The PDK used here is ASAP7 with modified .lib files: the timing, capacitance and power values were changed, while the .lef, .gds and wire RC files are unchanged. All results below are for the modified .lib, and differ from what the original PDK gives.

--- config.mk ---
export PLATFORM = asap7
export DESIGN_NAME = control_pipe_sequencer
export DESIGN_NICKNAME = d
export VERILOG_FILES = /design/src/rtl/control_pipe_sequencer.sv
export SDC_FILE = /design/constraint.sdc
export NUM_CORES = 1
export LEC_CHECK = 0
export BUFFER_PORTS_ARGS = -buffer_cell BUFx2_ASAP7_75t_R
export CAP_MARGIN = 10
export CORE_MARGIN = 1
export CORE_UTILIZATION = 35
export CORNER = WC
export CTS_CLUSTER_DIAMETER = 8
export CTS_CLUSTER_SIZE = 28
export DETAILED_ROUTE_END_ITERATION = 10
export GPL_TIMING_DRIVEN = 0
export PLACE_DENSITY = 0.56
export SKIP_LAST_GASP = 1
export SYNTH_ARGS = -nofsm -noshare
export SYNTH_HDL_FRONTEND = slang
export SYNTH_SLANG_ARGS = --single-unit
export WC_NLDM_LIB_FILES = /design/modified/asap7sc7p5t_AO_RVT_SS_nldm_211120.lib /design/modified/asap7sc7p5t_INVBUF_RVT_SS_nldm_220122.lib /design/modified/asap7sc7p5t_OA_RVT_SS_nldm_211120.lib /design/modified/asap7sc7p5t_SIMPLE_RVT_SS_nldm_211120.lib /design/modified/asap7sc7p5t_SEQ_RVT_SS_nldm_220123.lib
--- constraint.sdc ---
# times in ps, capacitances in fF
create_clock -name clk -period 1140 [get_ports clk]
set_clock_uncertainty 15 [all_clocks]
set_input_delay 342 -clock clk [delete_from_list [all_inputs] [get_ports clk]]
set_output_delay 342 -clock clk [all_outputs]
set_load 10 [all_outputs]
--- src/rtl/control_pipe_sequencer.sv ---
// -----------------------------------------------------------------------------
// control_pipe_sequencer
//
// Purpose:
//   Owns the ID/EX control register of the RISC-V pipeline. Each cycle the
//   decoded control bundle in ID is either forwarded into EX or replaced by a
//   bubble (all-zero bundle, ex_valid=0). Bubbles come from load-use hazards
//   and taken-branch flushes. Multi-cycle EX operations hold the EX register
//   in place while the front end is stalled. A saturating counter records how
//   many cycles the front end was stalled.
//
// Ports:
//   clk            in   1            system clock, all state on rising edge
//   reset          in   1            synchronous, active-high reset
//   id_control     in   CTRL_W       decoded control bundle of the ID instr
//   id_valid       in   1            ID holds a real instruction
//   id_rd          in   5            destination register of the ID instr
//   id_rs1         in   5            source register 1 of the ID instr
//   id_rs2         in   5            source register 2 of the ID instr
//   id_uses_rs1    in   1            ID instr reads rs1
//   id_uses_rs2    in   1            ID instr reads rs2
//   id_mem_read    in   1            ID instr is a load
//   id_multicycle  in   1            ID instr needs MC_LATENCY cycles in EX
//   branch_taken   in   1            EX resolved a taken branch/jump
//   ex_control     out  CTRL_W       registered control bundle for EX
//   ex_valid       out  1            EX holds a real instruction
//   stall_if_id    out  1            hold PC and IF/ID this cycle (comb.)
//   flush_if_id    out  1            squash IF/ID this cycle (comb.)
//   busy           out  1            multi-cycle op in progress (comb.)
//   stall_cycles   out  STALL_CNT_W  saturating count of stall cycles
//   dbg_state      out  1            FSM state observation: 0=RUN, 1=MULTI
//
// Handshake:
//   There is no valid/ready pair here; the front end must obey stall_if_id and
//   flush_if_id in the same cycle they are asserted. ex_valid qualifies
//   ex_control: whenever ex_valid=0 the bundle is all-zero.
// -----------------------------------------------------------------------------
module control_pipe_sequencer #(
  parameter int unsigned CTRL_W      = 32,
  parameter int unsigned MC_LATENCY  = 4,
  parameter int unsigned STALL_CNT_W = 16
) (
  input  logic                   clk,
  input  logic                   reset,
  input  logic [CTRL_W-1:0]      id_control,
  input  logic                   id_valid,
  input  logic [4:0]             id_rd,
  input  logic [4:0]             id_rs1,
  input  logic [4:0]             id_rs2,
  input  logic                   id_uses_rs1,
  input  logic                   id_uses_rs2,
  input  logic                   id_mem_read,
  input  logic                   id_multicycle,
  input  logic                   branch_taken,
  output logic [CTRL_W-1:0]      ex_control,
  output logic                   ex_valid,
  output logic                   stall_if_id,
  output logic                   flush_if_id,
  output logic                   busy,
  output logic [STALL_CNT_W-1:0] stall_cycles,
  output logic                   dbg_state
);

  typedef enum logic [0:0] {
    ST_RUN   = 1'b0,
    ST_MULTI = 1'b1
  } state_t;

  // An MC op occupies EX for MC_LATENCY cycles: one RUN cycle that detects
  // it, MC_LATENCY-2 cycles in MULTI, and one final RUN cycle (mc_done set)
  // during which the next instruction is loaded. MULTI exits after the cycle
  // in which mc_cnt reads zero, so the counter starts at MC_LATENCY-3.
  // For MC_LATENCY=2 there are no MULTI cycles: the detect cycle sets mc_done
  // directly. For MC_LATENCY=1 the op is never held at all.
  localparam bit         MC_HOLDS   = (MC_LATENCY > 1);
  localparam bit         MC_USES_MC = (MC_LATENCY > 2);
  localparam logic [7:0] MC_INIT    = MC_USES_MC ? 8'(MC_LATENCY - 3) : 8'd0;

  localparam logic [STALL_CNT_W-1:0] CNT_MAX = '1;

  state_t                 state_q;
  logic [7:0]             mc_cnt_q;
  logic                   mc_done_q;
  logic [CTRL_W-1:0]      ex_control_q;
  logic                   ex_valid_q;
  logic [4:0]             ex_rd_q;
  logic                   ex_mem_read_q;
  logic                   ex_mc_q;
  logic [STALL_CNT_W-1:0] stall_cycles_q;
  logic [STALL_CNT_W-1:0] stall_cycles_d;

  logic load_use;
  logic mc_start;
  logic in_run;

  assign in_run = (state_q == ST_RUN);

  // x0 is hard-wired zero, so a load targeting it never creates a hazard.
  assign load_use = id_valid & ex_valid_q & ex_mem_read_q & (ex_rd_q != 5'd0) &
                    ((id_uses_rs1 & (id_rs1 == ex_rd_q)) |
                     (id_uses_rs2 & (id_rs2 == ex_rd_q)));

  // First cycle of an MC op sitting in EX; mc_done blocks re-detection of the
  // same op after its hold period has finished.
  assign mc_start = in_run & ex_valid_q & ex_mc_q & MC_HOLDS & ~mc_done_q;

  // Priority in RUN: MC start, then branch flush, then load-use stall.
  // In MULTI the front end is simply held; branch_taken cannot occur there.
  assign stall_if_id = ~in_run | mc_start | (~branch_taken & load_use);
  assign flush_if_id = in_run & ~mc_start & branch_taken;
  assign busy        = ~in_run | mc_start;

  assign stall_cycles_d = (stall_if_id && (stall_cycles_q != CNT_MAX))
                          ? stall_cycles_q + 1'b1 : stall_cycles_q;

  always_ff @(posedge clk) begin
    if (reset) begin
      state_q        <= ST_RUN;
      mc_cnt_q       <= 8'd0;
      mc_done_q      <= 1'b0;
      ex_control_q   <= '0;
      ex_valid_q     <= 1'b0;
      ex_rd_q        <= 5'd0;
      ex_mem_read_q  <= 1'b0;
      ex_mc_q        <= 1'b0;
      stall_cycles_q <= '0;
    end else begin
      stall_cycles_q <= stall_cycles_d;
      case (state_q)
        ST_RUN: begin
          if (mc_start) begin
            // EX register holds the MC op.
            if (MC_USES_MC) begin
              state_q  <= ST_MULTI;
              mc_cnt_q <= MC_INIT;
            end else begin
              mc_done_q <= 1'b1;
            end
          end else if (branch_taken || load_use) begin
            // Bubble: all-zero bundle means no writes and no memory access.
            ex_control_q  <= '0;
            ex_valid_q    <= 1'b0;
            ex_rd_q       <= 5'd0;
            ex_mem_read_q <= 1'b0;
            ex_mc_q       <= 1'b0;
            mc_done_q     <= 1'b0;
          end else begin
            // Normal advance. An invalid ID slot becomes a clean bubble so a
            // stale bundle can never reach EX.
            ex_control_q  <= id_valid ? id_control : '0;
            ex_valid_q    <= id_valid;
            ex_rd_q       <= id_valid ? id_rd : 5'd0;
            ex_mem_read_q <= id_valid & id_mem_read;
            ex_mc_q       <= id_valid & id_multicycle;
            mc_done_q     <= 1'b0;
          end
        end
        ST_MULTI: begin
          if (mc_cnt_q == 8'd0) begin
            state_q   <= ST_RUN;
            mc_done_q <= 1'b1;
          end else begin
            mc_cnt_q <= mc_cnt_q - 8'd1;
          end
        end
        default: begin
          state_q <= ST_RUN;
        end
      endcase
    end
  end

  assign ex_control   = ex_control_q;
  assign ex_valid     = ex_valid_q;
  assign stall_cycles = stall_cycles_q;
  assign dbg_state    = (state_q == ST_MULTI);

endmodule

--- asap7_excerpts/config.mk ---
# From asap7/config.mk (excerpt)
# A value set with ?= is a default, which the design's own settings replace.
export DONT_USE_CELLS          = *x1p*_ASAP7* *xp*_ASAP7*
export DONT_USE_CELLS          += SDF* ICG*
export IO_PLACER_H             ?= M4
export IO_PLACER_V             ?= M5
export MIN_ROUTING_LAYER       ?= M2
export MIN_CLK_ROUTING_LAYER   ?= M4
export MAX_ROUTING_LAYER       ?= M7
--- asap7_excerpts/tech.lef ---
# From asap7/lef/asap7_tech_1x_201209.lef (excerpt)
LAYER M1
  TYPE ROUTING ;
  DIRECTION VERTICAL ;
  PITCH 0.036 ;
  WIDTH 0.018 ;
END M1
LAYER M2
  TYPE ROUTING ;
  DIRECTION HORIZONTAL ;
  WIDTH 0.018 ;
  PITCH 0.045 0.036 ;
END M2
LAYER M3
  TYPE ROUTING ;
  DIRECTION VERTICAL ;
  PITCH 0.036 ;
  WIDTH 0.018 ;
END M3
LAYER M4
  TYPE ROUTING ;
  DIRECTION HORIZONTAL ;
  PITCH 0.048 ;
  WIDTH 0.024 ;
END M4
LAYER M5
  TYPE ROUTING ;
  DIRECTION VERTICAL ;
  PITCH 0.048 ;
  WIDTH 0.024 ;
END M5
LAYER M6
  TYPE ROUTING ;
  DIRECTION HORIZONTAL ;
  PITCH 0.064 ;
  WIDTH 0.032 ;
END M6
LAYER M7
  TYPE ROUTING ;
  DIRECTION VERTICAL ;
  PITCH 0.064 ;
  WIDTH 0.032 ;
  TYPE ROUTING ;
  DIRECTION VERTICAL ;
END M7
# From asap7/lef/asap7sc7p5t_28_R_1x_220121a.lef (excerpt)
SITE asap7sc7p5t
  CLASS CORE ;
  SIZE 0.054 BY 0.270 ;
END asap7sc7p5t
--- asap7_excerpts/setRC.tcl ---
# From asap7/setRC.tcl (excerpt)
# Resistance in kohm and capacitance in fF, per um of wire. Final timing uses extracted values instead.
set_layer_rc -layer M2 -resistance 4.62311E-02 -capacitance 1.84542E-01
set_layer_rc -layer M3 -resistance 3.63251E-02 -capacitance 1.53955E-01
set_layer_rc -layer M4 -resistance 2.03083E-02 -capacitance 1.89434E-01
set_layer_rc -layer M5 -resistance 1.93005E-02 -capacitance 1.71593E-01
set_layer_rc -layer M6 -resistance 1.18619E-02 -capacitance 1.76146E-01
set_layer_rc -layer M7 -resistance 1.25311E-02 -capacitance 1.47030E-01
set_wire_rc -signal -resistance 3.23151E-02 -capacitance 1.73323E-01
set_wire_rc -clock -resistance 5.13971E-02 -capacitance 1.44549E-01
--- asap7_excerpts/modified/cells.lib ---
/* modified .lib: these are not the original PDK's values */
/* An excerpt, not the whole library; the values are the modified ones that the flow read. It holds,
   for a selection of cell families, the type with the most instances after synthesis of run 1. It
   also covers part of the worst setup path after synthesis of run 1. Delay tables are given for
   some arcs of that path, cut to the rows and columns near its slews and loads. Of an arc's
   conditions, only those that set its delay on the path are kept. Further tables are examples, with
   their first few index points only. All files have the units and conditions of the first.
   Everything else is left out. */
/* /design/modified/asap7sc7p5t_AO_RVT_SS_nldm_211120.lib (modified) */
library (asap7sc7p5t_AO_RVT_SS_nldm_211120) {
  delay_model : table_lookup;
  capacitive_load_unit (1,ff);
  leakage_power_unit : "1pW";
  time_unit : "1ps";
  voltage_unit : "1V";
  input_threshold_pct_fall : 50;
  input_threshold_pct_rise : 50;
  nom_voltage : 0.63;
  output_threshold_pct_fall : 50;
  output_threshold_pct_rise : 50;
  slew_lower_threshold_pct_fall : 10;
  slew_lower_threshold_pct_rise : 10;
  slew_upper_threshold_pct_fall : 90;
  slew_upper_threshold_pct_rise : 90;
  lu_table_template (delay_template_7x7_x1) {
    variable_1 : input_net_transition;
    variable_2 : total_output_net_capacitance;
  }
  power_lut_template (power_template_7x7_x1) {
    variable_1 : input_transition_time;
    variable_2 : total_output_net_capacitance;
  }
  cell (AO32x1_ASAP7_75t_R) {
    area : 0.11664;
    leakage_power () {
      value : 1298.15;
    }
    pin (Y) {
      direction : output;
      function : "(A1 * A2 * A3) + (B1 * B2)";
      max_capacitance : 46.08;
      internal_power () {
        related_pin : "B2";
        when : "(!A1 * !A2 * !A3 * B1)";
        rise_power (power_template_7x7_x1) {
          index_1 ("5, 10");
          index_2 ("0.72, 1.44");
          values ( \
            "0.0830788, 0.0856423", \
            "0.0816627, 0.0843329" \
          );
        }
      }
    }
    pin (A1) {
      direction : input;
      capacitance : 0.532355;
    }
    pin (A2) {
      direction : input;
      capacitance : 0.436454;
    }
    pin (A3) {
      direction : input;
      capacitance : 0.491516;
    }
    pin (B1) {
      direction : input;
      capacitance : 0.473547;
    }
    pin (B2) {
      direction : input;
      capacitance : 0.425327;
    }
  }
  cell (AOI211x1_ASAP7_75t_R) {
    area : 0.17496;
    pin (Y) {
      direction : output;
      function : "(!A1 * !B * !C) + (!A2 * !B * !C)";
      max_capacitance : 46.08;
      timing () {
        related_pin : "A1";
        timing_sense : negative_unate;
        timing_type : combinational;
        cell_rise (delay_template_7x7_x1) {
          index_1 ("10, 20");
          index_2 ("2.88, 5.76");
          values ( \
            "29.0928, 48.1858", \
            "30.6772, 49.765" \
          );
        }
      }
    }
    pin (A1) {
      direction : input;
      capacitance : 0.867233;
    }
    pin (A2) {
      direction : input;
      capacitance : 0.960863;
    }
    pin (B) {
      direction : input;
      capacitance : 0.934932;
    }
    pin (C) {
      direction : input;
      capacitance : 1.03103;
    }
  }
}
/* /design/modified/asap7sc7p5t_INVBUF_RVT_SS_nldm_220122.lib (modified) */
library (asap7sc7p5t_INVBUF_RVT_SS_nldm_211120) {
  lu_table_template (delay_template_7x7_x1) {
    variable_1 : input_net_transition;
    variable_2 : total_output_net_capacitance;
  }
  power_lut_template (power_template_7x7_x1) {
    variable_1 : input_transition_time;
    variable_2 : total_output_net_capacitance;
  }
  cell (BUFx2_ASAP7_75t_R) {
    area : 0.0729;
    leakage_power () {
      value : 2055.63;
    }
    pin (Y) {
      direction : output;
      function : "A";
      max_capacitance : 92.16;
      timing () {
        related_pin : "A";
        timing_sense : positive_unate;
        timing_type : combinational;
        cell_rise (delay_template_7x7_x1) {
          index_1 ("5, 10, 20");
          index_2 ("1.44, 2.88, 5.76");
          values ( \
            "17.5731, 21.3875, 28.3431", \
            "18.939, 22.7704, 29.6545", \
            "21.5258, 25.3227, 32.2847" \
          );
        }
      }
    }
    pin (A) {
      direction : input;
      capacitance : 0.460915;
    }
  }
  cell (INVx1_ASAP7_75t_R) {
    area : 0.04374;
    leakage_power () {
      value : 629.371;
    }
    pin (Y) {
      direction : output;
      function : "!A";
      max_capacitance : 46.08;
      timing () {
        related_pin : "A";
        timing_sense : negative_unate;
        timing_type : combinational;
        cell_rise (delay_template_7x7_x1) {
          index_1 ("10, 20, 40");
          index_2 ("2.88, 5.76, 11.52, 23.04");
          values ( \
            "20.0391, 34.3985, 63.0927, 120.487", \
            "22.8662, 37.2087, 65.8988, 123.33", \
            "28.7865, 43.1705, 71.7735, 128.996" \
          );
        }
      }
      internal_power () {
        related_pin : "A";
        rise_power (power_template_7x7_x1) {
          index_1 ("5, 10");
          index_2 ("0.72, 1.44");
          values ( \
            "0.114095, 0.115857", \
            "0.110834, 0.113344" \
          );
        }
      }
    }
    pin (A) {
      direction : input;
      capacitance : 0.682944;
    }
  }
}
/* /design/modified/asap7sc7p5t_OA_RVT_SS_nldm_211120.lib (modified) */
library (asap7sc7p5t_OA_RVT_SS_nldm_211120) {
  lu_table_template (delay_template_7x7_x1) {
    variable_1 : input_net_transition;
    variable_2 : total_output_net_capacitance;
  }
  cell (OA211x2_ASAP7_75t_R) {
    area : 0.11664;
    leakage_power () {
      value : 2401.85;
    }
    pin (Y) {
      direction : output;
      function : "(A1 * B * C) + (A2 * B * C)";
      max_capacitance : 92.16;
      timing () {
        related_pin : "A1";
        timing_sense : positive_unate;
        timing_type : combinational;
        cell_rise (delay_template_7x7_x1) {
          index_1 ("5, 10, 20");
          index_2 ("1.44, 2.88");
          values ( \
            "32.5372, 38.1482", \
            "33.7304, 39.3277", \
            "36.2771, 41.8908" \
          );
        }
      }
    }
    pin (A1) {
      direction : input;
      capacitance : 0.407266;
    }
    pin (A2) {
      direction : input;
      capacitance : 0.433263;
    }
    pin (B) {
      direction : input;
      capacitance : 0.328448;
    }
    pin (C) {
      direction : input;
      capacitance : 0.33764;
    }
  }
}
/* /design/modified/asap7sc7p5t_SIMPLE_RVT_SS_nldm_211120.lib (modified) */
library (asap7sc7p5t_SIMPLE_RVT_SS_nldm_211120) {
  lu_table_template (delay_template_7x7_x1) {
    variable_1 : input_net_transition;
    variable_2 : total_output_net_capacitance;
  }
  cell (AND2x2_ASAP7_75t_R) {
    area : 0.08748;
    leakage_power () {
      value : 2281.04;
    }
    pin (Y) {
      direction : output;
      function : "(A * B)";
      max_capacitance : 92.16;
    }
    pin (A) {
      direction : input;
      capacitance : 0.349047;
    }
    pin (B) {
      direction : input;
      capacitance : 0.382503;
    }
  }
  cell (AND5x1_ASAP7_75t_R) {
    area : 0.11664;
    pin (Y) {
      direction : output;
      function : "(A * B * C * D * E)";
      max_capacitance : 368.64;
      timing () {
        related_pin : "B";
        timing_sense : positive_unate;
        timing_type : combinational;
        cell_rise (delay_template_7x7_x1) {
          index_1 ("10, 20");
          index_2 ("5.76, 11.52, 23.04");
          values ( \
            "79.3799, 113.369, 179.896", \
            "81.3738, 115.403, 181.939" \
          );
        }
      }
    }
    pin (A) {
      direction : input;
      capacitance : 0.375199;
    }
    pin (B) {
      direction : input;
      capacitance : 0.337807;
    }
    pin (C) {
      direction : input;
      capacitance : 0.336774;
    }
    pin (D) {
      direction : input;
      capacitance : 0.33655;
    }
    pin (E) {
      direction : input;
      capacitance : 0.366205;
    }
  }
  cell (NAND2x1_ASAP7_75t_R) {
    area : 0.08748;
    leakage_power () {
      value : 948.507;
    }
    pin (Y) {
      direction : output;
      function : "(!A) + (!B)";
      max_capacitance : 46.08;
      timing () {
        related_pin : "B";
        timing_sense : negative_unate;
        timing_type : combinational;
        cell_fall (delay_template_7x7_x1) {
          index_1 ("20, 40");
          index_2 ("1.44, 2.88");
          values ( \
            "11.7784, 16.0974", \
            "15.4091, 20.8024" \
          );
        }
      }
    }
    pin (A) {
      direction : input;
      capacitance : 0.924899;
    }
    pin (B) {
      direction : input;
      capacitance : 0.924444;
    }
  }
  cell (NOR2x1_ASAP7_75t_R) {
    area : 0.08748;
    leakage_power () {
      value : 1230.8;
    }
    pin (Y) {
      direction : output;
      function : "(!A * !B)";
      max_capacitance : 46.08;
      timing () {
        related_pin : "B";
        timing_sense : negative_unate;
        timing_type : combinational;
        cell_fall (delay_template_7x7_x1) {
          index_1 ("40, 80, 160");
          index_2 ("0.72, 1.44");
          values ( \
            "14.8303, 18.5772", \
            "20.0836, 25.3589", \
            "27.6759, 34.8715" \
          );
        }
      }
    }
    pin (A) {
      direction : input;
      capacitance : 1.06243;
    }
    pin (B) {
      direction : input;
      capacitance : 1.07989;
    }
  }
  cell (OR3x1_ASAP7_75t_R) {
    area : 0.08748;
    leakage_power () {
      value : 721.044;
    }
    pin (Y) {
      direction : output;
      function : "(A) + (B) + (C)";
      max_capacitance : 46.08;
      timing () {
        related_pin : "A";
        timing_sense : positive_unate;
        timing_type : combinational;
        cell_rise (delay_template_7x7_x1) {
          index_1 ("5, 10");
          index_2 ("0.72, 1.44");
          values ( \
            "14.2456, 17.8545", \
            "15.537, 19.1637" \
          );
        }
      }
    }
    pin (A) {
      direction : input;
      capacitance : 0.494261;
    }
    pin (B) {
      direction : input;
      capacitance : 0.459813;
    }
    pin (C) {
      direction : input;
      capacitance : 0.460282;
    }
  }
  cell (XNOR2x1_ASAP7_75t_R) {
    area : 0.17496;
    leakage_power () {
      value : 3323.63;
    }
    pin (Y) {
      direction : output;
      function : "(A * B) + (!A * !B)";
      max_capacitance : 46.08;
    }
    pin (A) {
      direction : input;
      capacitance : 1.43489;
    }
    pin (B) {
      direction : input;
      capacitance : 1.44398;
    }
  }
  cell (XOR2x2_ASAP7_75t_R) {
    area : 0.16038;
    pin (Y) {
      direction : output;
      function : "(A * !B) + (!A * B)";
      max_capacitance : 92.16;
      timing () {
        related_pin : "B";
        timing_sense : negative_unate;
        timing_type : combinational;
        when : "A";
        cell_rise (delay_template_7x7_x1) {
          index_1 ("5, 10, 20");
          index_2 ("1.44, 2.88");
          values ( \
            "53.3352, 59.9649", \
            "55.2356, 61.8713", \
            "59.1538, 65.795" \
          );
        }
      }
    }
    pin (A) {
      direction : input;
      capacitance : 0.872673;
    }
    pin (B) {
      direction : input;
      capacitance : 0.928191;
    }
  }
}
/* /design/modified/asap7sc7p5t_SEQ_RVT_SS_nldm_220123.lib (modified) */
library (asap7sc7p5t_SEQ_RVT_SS_nldm_220123) {
  lu_table_template (delay_template_7x7) {
    variable_1 : input_net_transition;
    variable_2 : total_output_net_capacitance;
  }
  power_lut_template (passive_power_template_7x1) {
    variable_1 : input_transition_time;
  }
  cell (DFFHQNx1_ASAP7_75t_R) {
    area : 0.2916;
    leakage_power () {
      value : 3840.85;
    }
    pin (QN) {
      direction : output;
      function : "IQN";
      max_capacitance : 46.08;
      timing () {
        related_pin : "CLK";
        timing_sense : non_unate;
        timing_type : rising_edge;
        cell_rise (delay_template_7x7) {
          index_1 ("5, 10, 20");
          index_2 ("0.72, 1.44");
          values ( \
            "44.7808, 49.7476", \
            "45.9553, 50.9187", \
            "48.3475, 53.3077" \
          );
        }
      }
    }
    pin (CLK) {
      direction : input;
      capacitance : 0.35731;
      internal_power () {
        when : "(!D * !QN)";
        fall_power (passive_power_template_7x1) {
          index_1 ("5, 10");
          values ( \
            "0.658901, 0.655831" \
          );
        }
      }
    }
    pin (D) {
      direction : input;
      capacitance : 0.419781;
    }
    ff (IQN,IQNN) {
      clocked_on : "CLK";
      next_state : "!D";
    }
  }
}
(results with the modified .lib)
=== Word level (Yosys, flattened, before mapping) ===
Cells that the tools add are included.

* Reduce and logical (&&, ||, !) cells: 7
* Bitwise operators: 21
* Add/subtract/negate cells: 2
* Mux-type cells: 16
* Equality and inequality tests: 7

{| class="wikitable"
|+ Operators with widths
! kind !! count
|-
| $mux W32 || 2
|-
| $add A16 B1 Y16 const B || 1
|-
| $mux W8 || 2
|-
| $ne A16 B16 Y1 const B || 1
|-
| $pmux W8 S2 || 1
|-
| $and A1 B1 Y1 || 14
|-
| $eq A5 B5 Y1 || 2
|-
| $mux W5 || 2
|-
| $logic_not A8 Y1 || 1
|-
| $sub A8 B1 Y8 const B || 1
|-
| $mux W1 || 7
|-
| $ne A2 B2 Y1 const B || 3
|-
| $reduce_and A2 Y1 || 3
|-
| $reduce_bool A5 Y1 || 1
|-
| $not A1 Y1 || 4
|-
| $pmux W1 S2 || 2
|-
| $or A1 B1 Y1 || 3
|-
| $ne A2 B1 Y1 const B || 1
|-
| $logic_and A1 B1 Y1 || 1
|-
| $logic_or A1 B1 Y1 || 1
|}

* Output and inout bits: 53
* Word-level logic and storage cells: 62
* Register bits after elaboration: 66
* Bits of input ports: 55

=== Depth between registers and ports, before layout ===
Gate-level depths: netlist of run 1.

* Word-level depth: 7
* Mapped depth: 9
* Gate-level depth less buffers: 7

=== Worst setup path after synthesis of run 1 ===
OpenSTA, ideal clock, no wires.

* Path type: input to output
* Start: input port id_rs1[3]
* End: output port stall_if_id
* Arrival time: 572.6 ps
* Stages on the path: 6
* Data required time: 783.0 ps
* Path slack: 210.4 ps
* Buffers on the path: 0
* Cells stage by stage: XOR2x2 -> AND5x1 -> NAND2x1 -> AOI211x1 -> NOR2x1 -> INVx1

* Longest elaborated chain between the ends: 6

{| class="wikitable"
|+ RTL lines
! element !! line !! RTL
|-
| from (decl) || 48 || <nowiki>input logic [4:0] id_rs1,</nowiki>
|-
| $eq A5 B5 Y1 || 100 || <nowiki>((id_uses_rs1 & (id_rs1 == ex_rd_q)) |</nowiki>
|-
| $and A1 B1 Y1 || 100 ||
|-
| $or A1 B1 Y1 || 100 ||
|-
| $and A1 B1 Y1 || 99 || <nowiki>assign load_use = id_valid & ex_valid_q & ex_mem_read_q & (ex_rd_q != 5'd0) &</nowiki>
|-
| $and A1 B1 Y1 || 109 || <nowiki>assign stall_if_id = ~in_run | mc_start | (~branch_taken & load_use);</nowiki>
|-
| $or A1 B1 Y1 || 109 ||
|-
| to (decl) || 57 || <nowiki>output logic stall_if_id,</nowiki>
|}

Every way passes these cells.

=== Worst setup path in the final report of run 1 ===
* Start: input port id_rs2[0]
* End: output port stall_if_id

* Longest elaborated chain between the ends: 6

{| class="wikitable"
|+ RTL lines
! element !! line !! RTL
|-
| from (decl) || 49 || <nowiki>input logic [4:0] id_rs2,</nowiki>
|-
| $eq A5 B5 Y1 || 101 || <nowiki>(id_uses_rs2 & (id_rs2 == ex_rd_q)));</nowiki>
|-
| $and A1 B1 Y1 || 101 ||
|-
| $or A1 B1 Y1 || 100 ||
|-
| $and A1 B1 Y1 || 99 ||
|-
| $and A1 B1 Y1 || 109 ||
|-
| $or A1 B1 Y1 || 109 ||
|}

Every way passes these cells.

=== Use of the excerpt's cells after synthesis of run 1 ===
{| class="wikitable"
|+ Instances and area
! library cell !! count !! area of all instances (µm²)
|-
| INVx1 || 72 || 3.149
|-
| DFFHQNx1 || 66 || 19.246
|-
| AO32x1 || 40 || 4.666
|-
| BUFx2 || 25 || 1.822
|-
| OA211x2 || 14 || 1.633
|-
| AND2x2 || 11 || 0.962
|-
| OR3x1 || 9 || 0.787
|-
| NOR2x1 || 7 || 0.612
|-
| XNOR2x1 || 6 || 1.050
|-
| NAND2x1 || 6 || 0.525
|-
| AND5x1 || 4 || 0.467
|-
| AOI211x1 || 1 || 0.175
|-
| XOR2x2 || 1 || 0.160
|-
| types not in the excerpt (21) || 70 || 7.698
|-
| all cells || 332 || 42.953
|}

=== Cell delays on the worst setup path before layout of run 1 ===
OpenSTA, ideal clock, no wires.

* Path type: input to output
* Arrival at the input port: 342.0 ps

{| class="wikitable"
|+ Arc by arc
! library cell !! arc !! transitions !! input slew (ps) !! fanout !! load (fF) !! arc delay (ps)
|-
| XOR2x2 || B->Y || fall->rise || 0.0 || 1 || 0.34 || 46.4
|-
| AND5x1 || B->Y || rise->rise || 14.1 || 1 || 0.92 || 51.6
|-
| NAND2x1 || B->Y || rise->fall || 25.4 || 2 || 1.45 || 12.8
|-
| AOI211x1 || A1->Y || fall->rise || 14.5 || 6 || 3.86 || 36.3
|-
| NOR2x1 || B->Y || rise->fall || 66.1 || 2 || 1.14 || 21.0
|-
| INVx1 || A->Y || fall->rise || 25.3 || 2 || 10.53 || 62.5
|}

* Arrival time: 572.6 ps
* Data required time: 783.0 ps
* Path slack: 210.4 ps

(results with the modified .lib)
==> summary.txt, run 1 <==
STA
  – Slew headroom: 58.5%
  – Unrepaired setup endpoints after global routing: false
  – Period Utilization, post-route: 84.3%
  – Crit path time final: 962 ps
  – F_max: 1040 MHz
  – Final Hold Fails: 0
  – Slew Limit Fails: 0
  – Final Setup Violations: 0
  – Worst slew pin tran: 133 ps
  – Setup Total Neg Slack: 0 ps

Synthesis
  – Post-synthesis sequential area ratio: 44.8%
  – Avg Synthesized Cell Area: 0.129 sq um
  – Post-Syn Area: 43.0 sq um
  – Asr flop ratio synth: 0%
  – Synthesized Nets: 387
  – Yosys Warn Count: 1
  – Post-Synthesis Cells: 332
  – Most used DFF post-synth: DFFHQNx1
  – Post-synthesis cell type count: 34
  – #FFs+latches synth: 66

CTS
  – CTS clock-pin slew for the worst setup and hold paths: 25 ps
  – Htree depth: 3
  – Clock Latency Late Sink: 62 ps
  – Clock tree sinks: 66
  – Postcts setup bufs: 0
  – CTS resizes: 0
  – Max Root-Sink Buffers: 2
  – CTS tree: done
  – Clk root buf: BUFx4
  – Hold Buf Count CTS: 0
  – CTS Buf Count: 9

Setup path
  – Crit Path Max Fanout: 6
  – Crit-path most repeated cell: BUFx2
  – Setup crit end kind: output pin
  – Largest stage delay on the critical path: 45 ps
  – CP Launch Type: input port
  – R2R setup slack: 711 ps
  – Critical path data arrival time: 605 ps
  – Worst path required time: 783 ps
  – Crit path kind: in2out
  – Buffers & Inverters on Critical Path: 3
  – Slowest stage cell on the critical path: OR4x1
  – Worst path cell trace: BUFx2 -> XNOR2x1 -> OR4x1 -> OR3x1 -> AOI211x1 -> NOR2x1 -> INVx1 -> BUFx2
  – CP delay by family, top: simple AND/OR/NAND/NOR gates

GRT
  – Pin count of the biggest net entering global routing: 14
  – M4 Usage GRT: 2.62%
  – GR Util M3: 12.8%
  – All-Layer GR Usage: 7.09%
  – Vias in the first global route: 3,113
  – GR Util M2: 16.2%
  – First-pass GRT wire length: 1510 microns
  – GRT overflow: 0
  – Most Crowded Layer GR: M2

Place
  – HPWL Detailed: 754 microns
  – Port Buffers: 106
  – Gpl congestion: 0.544
  – Placed cells: 518
  – Area post-placement: 53.0 sq um

Floorplan
  – Die Area: 171 sq um
  – Die width: 13.1 microns
  – Core area: 119 sq um
  – Initial Util: 36.1%
  – Die boundary height: 13.1 microns
  – Row Count: 40
  – IO Pins: 108

Route
  – 1st-pass router iterations: 3
  – Via density: 6.39
  – Final antenna-violating net count: 0
  – Routed Wire Length: 976 microns
  – Drc violations: 0
  – Per-cell routed wire length: 1.83 microns
  – Initial DRC count: 106
  – Via count: 3,410

Power and ir drop
  – Sw Ratio: 19.0%
  – P_leak: 805 nW
  – Power consumption: 0.136 mW
  – P_sw: 0.0259 mW
  – Combinational share of power: 8.7%
  – Seq pwr share: 59.6%
  – Power share of the clock group: 31.7%
  – Cell Pwr Density: 2480 nW/um^2
  – Int Power: 0.109 mW
  – VDD IR max: 1.32 mV

Final layout
  – Share of layout cells above drive strength 1: 44.5%
  – Filler cells: 657
  – Commonest cells after routing, fill and taps aside: BUFx2 (131), INVx1 (72), DFFHQNx1 (66)
  – Core Util, Final: 46.2%
  – Most common cell after layout, fill and taps aside: BUFx2
  – Area grow syn2layout: 28.0%
  – Nets: 504
  – Final cell count without fillers: 534
  – Antenna cells: 0
  – Cell area after layout: 55.0 sq um

Flow run
  – Total of max-cap violations: 0

Min path
  – Tightest Hold Check Type: reg2reg

Outcome
  – Status: finished, final reports clean
==> cell families (layout without fill, tap and decap cells) <==
logic type                count (synthesis)  in the layout  synth area share [%]
DFF                                      66             66                  44.8
and+or+nand+nor                          59             59                  13.2
buffers and inverters                   107            229                  13.9
AOI/OAI and AO/OA                        88             88                  23.4
xor gates and xnor gates                 12             12                  4.72
==> power groups by stage <==
stage               sequential (mW)  clock [mW]  combinational [mW]
floorplan                    0.0837           0             0.00735
global placement             0.0837           0              0.0119
detailed placement           0.0837           0              0.0119
CTS                          0.0811      0.0441              0.0120
global route                 0.0811      0.0459              0.0123
finish                       0.0811      0.0431              0.0119
==> Yosys cell counts (all sizes together), types with 6 or more instances <==
| master | instances | area [sq um] |
|---|---|---|
| OA211 | 14 | 1.63 |
| NAND2 | 6 | 0.525 |
| NOR2 | 7 | 0.612 |
| AND2 | 11 | 0.962 |
| OAI21 | 8 | 0.933 |
| OR3 | 9 | 0.787 |
| AND3 | 6 | 0.525 |
| XNOR2 | 10 | 1.69 |
| INV | 72 | 3.15 |
| OR4 | 7 | 0.729 |
| AO21 | 11 | 0.962 |
| BUF | 35 | 2.81 |
| AO32 | 40 | 4.67 |
| DFFHQN | 66 | 19.2 |
| OA21 | 8 | 0.816 |
==> state kept, by name, indices dropped and copies added, names as in the netlist <==
signal / cells
stall_cycles: 16
ex_rd_q: 5
ex_valid: 1
dbg_state: 1
ex_mc_q: 1
ex_control: 32
mc_cnt_q: 8
mc_done_q: 1
ex_mem_read_q: 1
==> worst reg2reg max path: stages, from the launching register on <==
cell and delay [ps]:
DFFHQNx1 71, XNOR2x1 43, OR4x1 45, OR3x1 39, AOI211x1 42, OAI21x1 59
BUFx6f 37, OAI21x1 15, OA211x2 36, BUFx6f 16
==> area by class of cell <==
cell class	instances	area (sq um)	area share (%)
plain buffers	35	2.81	5.12
clock inverters	5	0.394	0.716
repair buffers	106	7.73	14.1
inverters	72	3.15	5.73
multi-input cells	159	17.7	32.3
flip-flops and latches	66	19.2	35.0
well taps	80	2.33	4.24
clock buffers	11	1.56	2.84
==> per-stage QoR <==
step	hold slack [ps]	setup WS (ps)
after floorplan	46.5	210
after global placement	46.0	178
after detailed placement	46.6	177
after CTS	46.7	176
after global routing	47.5	165
final	46.3	178
==> layer usage <==
layer	up-vias	wire (microns)	part of all wire (%)
M7	-	0	0
M4	70	90	9.2
M5	0	53	5.4
M3	198	423	43
M1	1355	-	-
M2	1787	408	42
M6	0	0	0
==> path summary, 6_finish.rpt <==
kind,start,endpoint,cells after the start
max,id_rs2[0],stall_if_id,8
max reg2reg,ex_rd_q[0],stall_cycles[9],9
min reg2reg,ex_control[14],ex_control[14],2
min,ex_control[14],ex_control[14],2
Power figures use the tool's default switching activity.
==> run 2: changes to the inputs <==
--- a/config.mk
+++ b/config.mk
@@ -5,6 +5,7 @@
 export SDC_FILE = /design/constraint.sdc
 export NUM_CORES = 1
 export LEC_CHECK = 0
+export ABC_AREA = 1
 export BUFFER_PORTS_ARGS = -buffer_cell BUFx2_ASAP7_75t_R
 export CAP_MARGIN = 10
 export CORE_MARGIN = 1
@@ -14,7 +15,7 @@
 export CTS_CLUSTER_SIZE = 28
 export DETAILED_ROUTE_END_ITERATION = 10
 export GPL_TIMING_DRIVEN = 0
-export PLACE_DENSITY = 0.56
+export PLACE_DENSITY = 0.57
 export SKIP_LAST_GASP = 1
 export SYNTH_ARGS = -nofsm -noshare
 export SYNTH_HDL_FRONTEND = slang
==> constraint.sdc (replaced) <==
# times in ps, capacitances in fF
create_clock -name clk -period 830 [get_ports clk]
set_clock_uncertainty 15 [all_clocks]
set_input_delay 249 -clock clk [delete_from_list [all_inputs] [get_ports clk]]
set_output_delay 249 -clock clk [all_outputs]
set_load 10 [all_outputs]
(results with the modified .lib)
==> run 2 against run 1 <==
  * Global-route usage fell by 0.64 points
  * Power increased by 46%
  * Synthesized area increased by 29%
  * Via count rose by 14%
  * Non-clock buffer count shrank 10
  * Largest cell class is now multi-input gates
==> summary.txt, run 2 <==
Route
  – Detailed-routed wire length on M4: 135 microns
  – Wl on M2: 430 microns
  – 1st-pass router iterations: 4
  – Drc violations: 0
  – Final antenna-violating net count: 0
  – Via density: 5.67
  – Routed Wire Length: 1070 microns
  – Per-cell routed wire length: 1.56 microns
  – Via count: 3,883
  – Initial DRC count: 57
  – Top Metal Used: M5
  – M3 wire len: 448 microns

Outcome
  – Status: finished, final reports clean

CTS
  – Clock tree sinks: 66
  – CTS Buf Count: 9
  – Max Root-Sink Buffers: 2
  – CTS clock-pin slew for the worst setup and hold paths: 22 ps
  – Clk root buf: BUFx4
  – Postcts setup bufs: 0
  – Htree depth: 3
  – CTS resizes: 0
  – Hold Buf Count CTS: 0
  – CTS tree: done
  – Clock Latency Late Sink: 63 ps

Final layout
  – Commonest cells after routing, fill and taps aside: NAND2x1 (152), BUFx2 (128), INVx1 (79)
  – Final cell count without fillers: 685
  – Max reg flops: 32
  – Nets: 643
  – Most common cell after layout, fill and taps aside: NAND2x1
  – Share of layout cells above drive strength 1: 28.5%
  – Area grow syn2layout: 22.7%
  – Antenna cells: 0
  – Cell area after layout: 67.8 sq um

Synthesis
  – Synth cell count leaders: NAND2x1 (152), INVx1 (79), DFFHQNx1 (66)
  – Leading area contributor after synthesis: DFFHQNx1
  – Synthesized Nets: 526
  – Post-synthesis cell type count: 25
  – Asr flop ratio synth: 0%
  – Post-Syn Area: 55.3 sq um
  – Synth top area share: 34.8%
  – Post-Synthesis Cells: 471
  – Avg Synthesized Cell Area: 0.117 sq um
  – Post-synthesis sequential area ratio: 34.8%
  – Top-count cell post-synth: NAND2x1
  – #FFs+latches synth: 66
  – Top cells by area, synth: DFFHQNx1 (35%), NAND2x1 (24%), AOI21x1 (14%)
  – Yosys Warn Count: 1
  – Most used DFF post-synth: DFFHQNx1

Floorplan
  – Core area: 156 sq um
  – Die boundary height: 14.6 microns
  – Die Area: 212 sq um
  – IO Pins: 108
  – Row Count: 46
  – Initial Util: 35.5%
  – Die width: 14.6 microns

Setup path
  – Critical path data arrival time: 433 ps
  – Setup crit end kind: output pin
  – Crit path kind: in2out
  – R2R setup slack: 469 ps
  – Crit Path Max Fanout: 3
  – Worst path required time: 566 ps
  – CP Launch Type: input port

Place
  – Area post-placement: 65.7 sq um
  – Gpl congestion: 0.539
  – HPWL Detailed: 850 microns
  – Placed cells: 669
  – Port Buffers: 106

Power and ir drop
  – VDD IR max: 0.938 mV
  – P_leak: 848 nW
  – Cell Pwr Density: 2930 nW/um^2

STA
  – Unrepaired setup endpoints after global routing: false
  – Setup Total Neg Slack: 0 ps
  – Slew Limit Fails: 0
  – Slew headroom: 72.9%
  – Final Setup Violations: 0
  – F_max: 1440 MHz
  – Worst slew pin tran: 86.6 ps
  – Period Utilization, post-route: 83.9%
  – Crit path time final: 697 ps
  – Final Hold Fails: 0

GRT
  – All-Layer GR Usage: 6.45%
  – Vias in the first global route: 3,947
  – First-pass GRT wire length: 1750 microns
  – Pin count of the biggest net entering global routing: 14
  – GRT overflow: 0

Flow run
  – Total of max-cap violations: 0

Min path
  – Tightest Hold Check Type: reg2reg
-- run 2: cell count changes in the layout (fill, tap and decap cells not counted), sizes merged, moves of 11 or more --
| cell | change |
|---|---|
| NAND3 | +11 |
| NOR2 | +15 |
| NAND2 | +148 |
| OA211 | -14 |
| AO32 | -40 |
| AOI21 | +64 |
-- run 2: cells by family (layout without fill, tap and decap cells) --
logic type,after synthesis,count (layout),synth area share [%]
AOI/OAI and AO/OA,87,87,17.9
xor gates and xnor gates,9,9,2.61
buffers and inverters,107,229,10.4
DFF,66,66,34.8
and+or+nand+nor,202,202,34.3
-- run 2: final timing paths --
check	startpoint	end	depth (start not counted)
worst min-delay path	mc_done_q	mc_done_q	1
worst max-delay path	id_rs1[2]	stall_if_id	10
worst max register to register	stall_cycles[0]	stall_cycles[9]	9
worst min register to register	mc_done_q	mc_done_q	1
-- run 2: layout make-up --
class,count,area [sq um]
sequential,66,19.2
clock inverter,5,0.350
fill,847,87.8
buffer,25,2.10
multi-input combinational,298,30.3
clock buffer,11,1.79
tap,92,2.68
timing repair buffer,106,7.73
inverter,82,3.65
-- run 2: routing by layer --
| metal | track usage (%) | vias to the layer above |
|---|---|---|
| M1 | - | 1655 |
| M2 | 13.5 | 1991 |
| M3 | 11.3 | 178 |
| M4 | 4.39 | 59 |
| M5 | 2.78 | 0 |
| M6 | 0 | 0 |
| M7 | 0 | - |
-- run 2: critical path: stages --
cell,delay [ps]
BUFx2,17
INVx1,10
NAND2x1,11
NAND2x1,11
NOR2x1,15
NAND3x1,15
NAND2x1,15
NAND2x1,13
AOI21x1,26
BUFx2,48
-- run 2: stage by stage --
stage | worst slack, ps | hold WS [ps] | power, mW | utilization (%)
3_3_place_gp | 131 | 41.8 | 0.137 | 42.2
3_5_place_dp | 131 | 40.4 | 0.137 | 42.2
4_1_cts | 131 | 42.3 | 0.200 | 43.6
5_1_grt | 122 | 45.1 | 0.203 | 43.6
6_report | 133 | 42.3 | 0.199 | 43.6
2_1_floorplan | 172 | 39.0 | 0.131 | -
-- run 2: power breakdown --
part	internal [mW]	switching (mW)	total [mW]	leakage (nW)
Clock	0.0387	0.0265	0.0652	42.2
Combinational	0.00793	0.0137	0.0223	599
Sequential	0.111	0.000511	0.111	207
Total	0.157	0.0407	0.199	848
